File: config.mk
export PLATFORM = asap7
export DESIGN_NAME = rc4_ksa_swapper
export DESIGN_NICKNAME = d
export VERILOG_FILES = /design/src/rtl/rc4_pkg.sv /design/src/rtl/rc4_ksa_swapper.sv
export SDC_FILE = /design/constraint.sdc
export NUM_CORES = 1
export LEC_CHECK = 0
export BUFFER_PORTS_ARGS = -buffer_cell BUFx2_ASAP7_75t_R
export CAP_MARGIN = 20
export CORE_UTILIZATION = 35
export CORNER = BC
export CTS_BUF_LIST = BUFx16f_ASAP7_75t_R
export DETAILED_ROUTE_END_ITERATION = 10
export HOLD_SLACK_MARGIN = 15.0
export PLACE_DENSITY = 0.64
export SYNTH_ARGS = -nofsm -noshare
export SYNTH_HDL_FRONTEND = slang
export SYNTH_SLANG_ARGS = --single-unit
File: constraint.sdc
# times in ps, capacitances in fF
create_clock -name clk -period 590 [get_ports clk]
set_clock_uncertainty 5 [all_clocks]
set_input_delay 29.5 -clock clk [delete_from_list [all_inputs] [get_ports clk]]
set_output_delay 29.5 -clock clk [all_outputs]
set_load 2 [all_outputs]
File: src/rtl/rc4_pkg.sv
// Shared types for the RC4 key-scheduling datapath: byte type, S-array depth,
// and the state encodings of the populator and the KSA swapper.
package rc4_pkg;

    typedef logic [7:0] byte_t;

    localparam int MEM_DEPTH = 256;

    typedef enum logic [1:0] {
        POP_IDLE,
        POP_WRITE,
        POP_DONE
    } pop_state_t;

    typedef enum logic [3:0] {
        KSA_IDLE,
        KSA_READ_I,
        KSA_WAIT_I,
        KSA_GET_I,
        KSA_READ_J,
        KSA_WAIT_J,
        KSA_GET_J,
        KSA_WR_I,
        KSA_WR_J,
        KSA_DONE
    } ksa_state_t;

endpackage

File: src/rtl/rc4_ksa_swapper.sv
// RC4 key-scheduling loop over the shared S memory port: j += S[i] + key[i mod KEY_LEN],
// then swap S[i]/S[j]; 8 cycles per iteration, 256 iterations, one-cycle finish pulse.
module rc4_ksa_swapper
    import rc4_pkg::*;
#(
    parameter int KEY_LEN   = 3,
    parameter int MEM_DEPTH = rc4_pkg::MEM_DEPTH
) (
    input  logic                 clk,
    input  logic                 rst,
    input  logic                 start,
    input  logic [KEY_LEN*8-1:0] secret_key,
    input  logic [7:0]           q,
    output logic [7:0]           address,
    output logic [7:0]           data,
    output logic                 wren,
    output logic                 busy,
    output logic                 finish
);

    localparam byte_t LAST_I = byte_t'(MEM_DEPTH - 1);

    ksa_state_t state, state_nxt;
    byte_t      i, j, si, sj;
    byte_t      i_nxt, j_nxt, si_nxt, sj_nxt;
    byte_t      address_nxt, data_nxt;
    logic       wren_nxt, busy_nxt, finish_nxt;

    byte_t      key_idx, key_byte, j_upd;

    // Key byte 0 sits in the most significant byte of secret_key.
    assign key_idx = i % byte_t'(KEY_LEN);

    always_comb begin
        key_byte = '0;
        for (int k = 0; k < KEY_LEN; k++) begin
            if (key_idx == byte_t'(k)) key_byte = secret_key[(KEY_LEN-1-k)*8 +: 8];
        end
    end

    assign j_upd = j + q + key_byte;

    // Outputs are registered from the next state so they are stable for the
    // whole cycle the FSM spends in each state.
    always_comb begin
        state_nxt   = state;
        i_nxt       = i;
        j_nxt       = j;
        si_nxt      = si;
        sj_nxt      = sj;
        address_nxt = address;
        data_nxt    = data;
        wren_nxt    = 1'b0;
        busy_nxt    = 1'b0;
        finish_nxt  = 1'b0;

        case (state)
            KSA_IDLE: begin
                if (start) begin
                    i_nxt       = '0;
                    j_nxt       = '0;
                    address_nxt = '0;
                    busy_nxt    = 1'b1;
                    state_nxt   = KSA_READ_I;
                end
            end
            KSA_READ_I: begin
                busy_nxt  = 1'b1;
                state_nxt = KSA_WAIT_I;
            end
            KSA_WAIT_I: begin
                busy_nxt  = 1'b1;
                state_nxt = KSA_GET_I;
            end
            KSA_GET_I: begin
                si_nxt      = q;
                j_nxt       = j_upd;
                address_nxt = j_upd;
                busy_nxt    = 1'b1;
                state_nxt   = KSA_READ_J;
            end
            KSA_READ_J: begin
                busy_nxt  = 1'b1;
                state_nxt = KSA_WAIT_J;
            end
            KSA_WAIT_J: begin
                busy_nxt  = 1'b1;
                state_nxt = KSA_GET_J;
            end
            KSA_GET_J: begin
                sj_nxt      = q;
                address_nxt = i;
                data_nxt    = q;
                wren_nxt    = 1'b1;
                busy_nxt    = 1'b1;
                state_nxt   = KSA_WR_I;
            end
            KSA_WR_I: begin
                // Latched si is written back, so i==j rewrites the entry with itself.
                address_nxt = j;
                data_nxt    = si;
                wren_nxt    = 1'b1;
                busy_nxt    = 1'b1;
                state_nxt   = KSA_WR_J;
            end
            KSA_WR_J: begin
                if (i == LAST_I) begin
                    finish_nxt = 1'b1;
                    state_nxt  = KSA_DONE;
                end else begin
                    i_nxt       = i + 8'd1;
                    address_nxt = i + 8'd1;
                    busy_nxt    = 1'b1;
                    state_nxt   = KSA_READ_I;
                end
            end
            KSA_DONE: begin
                state_nxt = KSA_IDLE;
            end
            default: begin
                state_nxt = KSA_IDLE;
            end
        endcase
    end

    always_ff @(posedge clk) begin
        if (rst) begin
            state   <= KSA_IDLE;
            i       <= '0;
            j       <= '0;
            si      <= '0;
            sj      <= '0;
            address <= '0;
            data    <= '0;
            wren    <= 1'b0;
            busy    <= 1'b0;
            finish  <= 1'b0;
        end else begin
            state   <= state_nxt;
            i       <= i_nxt;
            j       <= j_nxt;
            si      <= si_nxt;
            sj      <= sj_nxt;
            address <= address_nxt;
            data    <= data_nxt;
            wren    <= wren_nxt;
            busy    <= busy_nxt;
            finish  <= finish_nxt;
        end
    end

endmodule

==> results.env, run 1 <==
GLOBALROUTEM4UTIL=0.0174
GLOBAL_ROUTE_WIRE_LENGTH_BEFORE_REPAIR_UM=1740
LARGEST_FAMILY_OF_LOGIC_CELLS_BY_SYNTHESIZED_AREA='compound AO/OA/AOI/OAI gates'
SYNTHESIS.NETS=453
FINAL-SETUP-VIOL-COUNT=0
NUM_IO_PINS=54
COUNT_OF_VIAS_PLACED_BY_THE_DETAILED_ROUTER=3734
DIE-AREA_UM2=196
HOLD_VIOL_FINAL=0
PERIOD_NEEDED_PS=570
DPL_CELL_AREA_UM2=55.2
NUMCTSBUFFERS=5
SLOWEST_DELAY_PS=66
ANTENNA_LEFT=0
CTS_TREE='done'
SYNTH_SEQ_AREA_SHARE=0.273
M3WIRELENGTH_UM=547
GRTUSAGEM2=0.153
DRT-TOTAL-WL_UM=1080
TIMING.CRITICAL_PATH.MODE_CELL='MAJx2'
STARTPOINT_TYPE='register'
VIASPERCELL=6.85
CLOCK_LATENCY_PS=32
AREA_ADDED_BETWEEN_SYNTHESIS_AND_FINISH_PCT=14.7
DETAIL_ROUTE.WIRELENGTH.M2_UM=413
HPWL_UM=829
RR_WORST_DEPTH=22
CORE_AREA_UM2=142
FMAX_GHz=1.75
NETSWITCHINGFRACTION=0.283
SWITCHING_POWER_uW=110
GRT_UTIL_M3=0.144
GLOBALROUTEOVERFLOWTOTAL=0
CTSLONGESTPATHBUFFERS=2
CLOCK_TREE.ROOT_CELL='BUFx16f'
DRT_FIRST_PASS_ITERS=3
SETUP_TNS_PS=0
SYNTH_AREA_LEADERS='DFFHQNx1, NAND2x1, OA211x2, AO21x1, AOI211x1'
INTPOWER_uW=277
FF_LATCH_COUNT_SYNTH=47
REPORT.FINAL.SLEW_VIOL_COUNT=0
RUN_STATUS='complete, no violations'
FLOORPLAN.INITIALDENSITY=0.355
POST_SYNTH_AND_OR_NAND_NOR_AREA_FRACTION=0.244
WIDTH_OF_THE_DIE_UM=14.0
FINISH.NET_COUNT=500
H-TREE-DEPTH=2
SYNTH_TOP_AREA_FRAC=0.273
PLACE.GP.CONGESTION=0.554
TIMING.HOLD.WORST_PATH_DEPTH=2
DR.FIRST_ITER.DRC_COUNT=79
POWER.STATIC_LEAKAGE_uW=0.0387
CRITPATHCAPTURETYPE='register'
CRITICAL_PATH_ARRIVAL_PS=593
POWER.TOTAL_uW=387
COMBPWRFRAC=0.248
SYNTHESIZED_INSTANCE_COUNT=409
VERTICAL_DIE_DIMENSION_UM=14.0
GLOBAL_ROUTE.PEAK_USAGE_LAYER='M2'
SYNTH_AREA_LEADER_CELL='DFFHQNx1'
STD_CELL_ROWS=44
WORST_SLEW_PIN_SLEW_PS=145
POWER.SHARE.CLOCK=0.384
SYNTH_XOR_XNOR_AREA_SHARE=0.0548
CRIT_SLOWEST_CELL='FAx1'
CLKSINKCOUNT=47
SETUP.WORST_PATH.CLASS='reg2reg'
CP_MAX_FO=9
PORT_BUFFERS=53
DRV.MAX_CAP_VIOLATION_COUNT=0
SYNTHDISTINCTLIBCELLS=44
SEQUENTIALPOWERSHARE=0.368
SYN_AVG_CELL_AREA_UM2=0.123
CLKTRANSATPATHREGS_PS=11
DRC=0
HOLDCRITPATHCLASS='in2reg'
PLACED_CELLS=535
SYNTH_COMPOUND_AREA_FRAC=0.274
DIODES=0
RSZ0062_AT_GRT='false'
CRITICAL_PATH.CELL_CHAIN='INVx1 > OR4x2 > OA21x2 > AO22x2 > NAND2x1 > OR3x1 > AO31x2 > NOR2x1 > AO21x1 > AO21x1 > FAx1 > FAx1 > INVx1 > MAJx2 > MAJx2 > MAJx2 > MAJx2 > XOR2x2 > OR2x2 > AOI211x1 > OR3x1 > OA21x2'
LARGEST_VOLTAGE_DROP_ON_THE_VDD_NET_mV=2.50
FINAL_LAYOUT_SIZE_SUFFIX_GT1_FRAC=0.409
GRT_USAGE=0.0682
GRT_MAX_DEGREE=25
FIRST_GLOBAL_VIAS=3626
MAPPEDNETLISTAREA_UM2=50.3
ROUTE.M4.WL_UM=80
FINALNONFILLERCELLS=545
POST-ROUTE-PERIOD-UTIL=0.966
SYNTH_FA_HA_AREA_FRAC=0.0574
TIMING.CRITICAL_PATH.REQUIRED_PS=613
ROUTEDWLPERCELL_UM=1.98
STDCELL_AREA_UM2=57.7
POWER-PER-CELL-AREA_nW_PER_UM2=6710
RELSLEWSLACK=0.546
YOSYSWARNINGS=1
## Yosys cell counts, drive strengths merged
cell type and n:
OR4 6, AND4 4, AO21 30, OA222 3, OR5 1, OAI21 2, BUF 25, OA211 23
XOR2 5, OA22 2, INV 55, OR3 20, AND5 1, NOR2 21, AO31 2, AOI221 1
AND3 15, DFFHQN 47, AOI21 5, MAJ 8, NAND3 2, AO22 5, AO221 3, AOI211 14
NAND2 37, OR2 6, AO32 1, OA21 20, OAI22 3, XNOR2 12, AND2 21, FA 9
## flip-flops by register name, indices dropped and copies added (netlist names)
name     flops
busy         1
state        4
finish       1
j            8
i            8
si           8
data         8
wren         1
address      8
## area by class of cell
class	instances	area, um^2
flip-flops and latches	47	13.7
clock inverters	2	0.394
well taps	88	2.57
repair buffers	65	4.90
clock buffers	6	1.92
inverters	55	2.51
fillers	689	84.1
multi-input cells	282	31.7
## cells by family after synthesis
logic type	count (synthesis)
AO/OA/AOI/OAI	114
flip-flops	47
AND/OR/NAND/NOR	134
adder cells (fa/ha/maj)	17
XOR/XNOR	17
buffers and inverters	80
## critical path, delay by kind of cell, from the launching register on
family          cells  cell delay, ps
xor+xnor            1              28
flops               1              56
fa+ha+maj           6             184
compound gates      7             129
simple gates        6             124
buf+inv             2              36
## stage by stage
step / setup slack, ps / hold slack (ps) / util
after floorplan: 40.9 / 34.0 / -
after global placement: 25.3 / 35.2 / 0.389
after detailed placement: 14.8 / 35.0 / 0.389
after CTS: 16.1 / 16.7 / 0.406
after global routing: 3.81 / 16.1 / 0.407
final: 20.0 / 16.6 / 0.407
## cells in the final DEF (no fill, tap or decap), types with 3 or more instances in the layout
master	count
BUFx2	54
NAND2x1	37
OR4x1	4
AND4x1	4
INVx2	3
BUFx16f	6
OA222x2	3
BUFx3	11
AOI21x1	5
AO22x1	3
OAI22x1	3
AO21x1	29
OR2x2	5
AOI211x1	14
NOR2x1	21
INVx1	51
OR3x2	4
AO221x1	3
FAx1	9
OA211x2	23
AND2x2	21
OA21x2	20
DFFHQNx1	47
MAJx2	8
AND3x1	14
XOR2x2	5
XNOR2x2	10
OR3x1	16
## power groups by stage
stage,logic (uW),clock network [uW],registers [uW]
6_report,95.8,149,143
5_1_grt,100,153,143
4_1_cts,95.6,149,143
3_5_place_dp,95.0,0,146
3_3_place_gp,94.6,0,146
2_1_floorplan,82.5,0,143
## what timing repair did
action,4_1_cts,5_1_grt
endpoints found under the setup margin,0,2
endpoints found under the hold margin,1,0
gates resized for setup,0,0
setup buffers,0,1
hold buffers,1,0
## final timing paths
path | end | slack (ps) | startpoint
setup / recovery | address[7]$_SDFFE_PP0P_ | 20 | i[5]$_SDFFE_PP0P_
hold / removal | si[7]$_SDFFE_PP0P_ | 17 | q[7]
setup reg to reg | address[7]$_SDFFE_PP0P_ | 20 | i[5]$_SDFFE_PP0P_
hold reg to reg | data[5]$_SDFFE_PP0P_ | 35 | data[5]$_SDFFE_PP0P_
## per-layer routing
layer,share of wire,up-vias
M1,-,1472
M5,0.032,0
M2,0.38,2031
M4,0.074,38
M7,0,-
M3,0.51,193
M6,0,0
Power figures use the tool's default switching activity.
==> run 2: changes to the inputs <==
CTS_BUF_LIST = BUFx4_ASAP7_75t_R BUFx8_ASAP7_75t_R   (was BUFx16f_ASAP7_75t_R)
CTS_CLUSTER_SIZE = 30   (was not set)
PLACE_DENSITY = 0.59   (was 0.64)
==> run 2 against run 1 <==
Compared with the run above: flip-flop and latch count unchanged; critical path depth unchanged; via count up 0.21%; core utilization down 0.56 points; maximum frequency up 1.4%; sequential share of layout area up 0.33 points; clock power down 53%; worst setup slack better by 7.7 ps; final area down 1.4%; total power down 20%; critical path type unchanged; largest cell class unchanged.
==> results.env, run 2 (synthesis results as in run 1) <==
RUN_STATUS='complete, no violations'
ROUTEDWLPERCELL_UM=1.92
VIASPERCELL=6.74
NUM_IO_PINS=54
FINAL-SETUP-VIOL-COUNT=0
MOSTFREQUENTLAYOUTCELLS='BUFx2, INVx1, DFFHQNx1'
DIE-AREA_UM2=196
PERIOD_NEEDED_PS=562
GLOBALROUTEOVERFLOWTOTAL=0
PLACED_CELLS=536
LAYOUT_COMMONEST_CELL='BUFx2'
NUMCTSBUFFERS=5
HPWL_UM=824
FINISH.NET_COUNT=510
CP_MAX_FO=9
DPL_CELL_AREA_UM2=55.3
POWER.STATIC_LEAKAGE_uW=0.0377
FINAL-SEQ-AREA_UM2=13.7
FMAX_GHz=1.78
CRITPATHCAPTURETYPE='register'
FINAL_LAYOUT_SIZE_SUFFIX_GT1_FRAC=0.422
POWER.TOTAL_uW=308
SETUP_TNS_PS=0
VERTICAL_DIE_DIMENSION_UM=14.0
SETUP.WORST_PATH.CLASS='reg2reg'
COUNT_OF_VIAS_PLACED_BY_THE_DETAILED_ROUTER=3742
TIMING.CRITICAL_PATH.REQUIRED_PS=623
CLKSINKCOUNT=47
DRC=0
WORST_SLEW_PIN_SLEW_PS=147
RSZ0062_AT_GRT='false'
PLACE.GP.CONGESTION=0.562
AREA_ADDED_BETWEEN_SYNTHESIS_AND_FINISH_PCT=13.2
DRT-TOTAL-WL_UM=1060
STDCELL_AREA_UM2=56.9
POWER-PER-CELL-AREA_nW_PER_UM2=5410
STD_CELL_ROWS=44
CORE_AREA_UM2=142
MULTIINPUTGATEAREA_UM2=31.7
DRT_FIRST_PASS_ITERS=4
WIDTH_OF_THE_DIE_UM=14.0
FINALNONFILLERCELLS=555
CLOCK_TREE.ROOT_CELL='BUFx4'
NUMBER_OF_BUFFERS_INSERTED_BY_POST_CTS_SETUP_REPAIR=0
HOLDCRITPATHCLASS='in2reg'
GRT_USAGE=0.0687
PORT_BUFFERS=53
CTSLONGESTPATHBUFFERS=2
FIRST_GLOBAL_VIAS=3530
REPORT.FINAL.SLEW_VIOL_COUNT=0
DR.FIRST_ITER.DRC_COUNT=101
GLOBAL_ROUTE_WIRE_LENGTH_BEFORE_REPAIR_UM=1730
FILLER_CELL_COUNT=705
CLOCK_LATENCY_PS=46
DRV.MAX_CAP_VIOLATION_COUNT=0
FLOORPLAN.INITIALDENSITY=0.355
H-TREE-DEPTH=2
CTS_TREE='done'
CLKTRANSATPATHREGS_PS=23
RELSLEWSLACK=0.540
HOLD_VIOL_FINAL=0
STARTPOINT_TYPE='register'
ANTENNA_LEFT=0
GRT_MAX_DEGREE=25
DIODES=0
POST-ROUTE-PERIOD-UTIL=0.953
LARGEST_VOLTAGE_DROP_ON_THE_VDD_NET_mV=1.72
CTS.REPAIR.RESIZED=0
CRITICAL_PATH_ARRIVAL_PS=595
FINISH.UTILIZATION=0.401
## run 2: cell count changes in the layout (fill, tap and decap cells not counted)
cell,delta
CKINVDCx5p33,-1
INVx3,-1
BUFx2,+10
BUFx4,+5
INVx4,+2
INVx6,+1
BUFx16f,-6
## run 2: report_power, final
group | internal, uW | switching [uW]
logic | 49.3 | 47.6
registers | 133 | 8.43
clock network | 24.4 | 45.5
total | 206 | 102
## run 2: critical path, stage by stage, from the launching register on
cell and delay, ps:
DFFHQNx1 57, INVx1 19, OR4x2 34, OA21x2 19, AO22x2 24, NAND2x1 22
OR3x1 17, AO31x2 27, NAND2x1 7, OA211x2 26, AO21x2 20, FAx1 46
NAND2x1 19, FAx1 20, INVx1 15, MAJx2 23, MAJx2 22, MAJx2 21
MAJx2 20, XOR2x2 28, AND5x1 30, OR3x1 14, OA21x2 16
## run 2: layer usage
metal / routed length (um) / up-vias / track usage
M7: 0 / - / 0
M6: 0 / 0 / 0
M5: 25 / 0 / 0.0143
M4: 64 / 33 / 0.0186
M3: 528 / 167 / 0.141
M2: 445 / 2049 / 0.158
M1: - / 1493 / -
## run 2: area by class of cell
| type | instances | area share |
|---|---|---|
| clock buffers | 5 | 0.00897 |
| well taps | 88 | 0.0451 |
| multi-input cells | 282 | 0.557 |
| inverters | 55 | 0.0441 |
| flip-flops and latches | 47 | 0.241 |
| clock inverters | 3 | 0.00512 |
| repair buffers | 75 | 0.0989 |
## run 2: worst paths after layout
check | from | endpoint | slack, ps | cells after the start
hold reg to reg | data[7]$_SDFFE_PP0P_ | data[7]$_SDFFE_PP0P_ | 36 | 1
setup / recovery | i[5]$_SDFFE_PP0P_ | j[7]$_SDFFE_PP0P_ | 28 | 22
setup reg to reg | i[5]$_SDFFE_PP0P_ | j[7]$_SDFFE_PP0P_ | 28 | 22
hold / removal | rst | i[3]$_SDFFE_PP0P_ | 15 | 2
## run 2: repair_timing
action,4_1_cts,5_1_grt
hold buffers,10,1
endpoints found under the hold margin,9,1
setup endpoints to repair,0,0
## run 2: metrics by stage
step,hold slack [ps],worst slack [ps]
3_5_place_dp,35.3,28.5
2_1_floorplan,34.0,40.9
5_1_grt,15.0,8.82
6_report,15.1,27.7
3_3_place_gp,35.3,33.3
4_1_cts,15.3,30.6
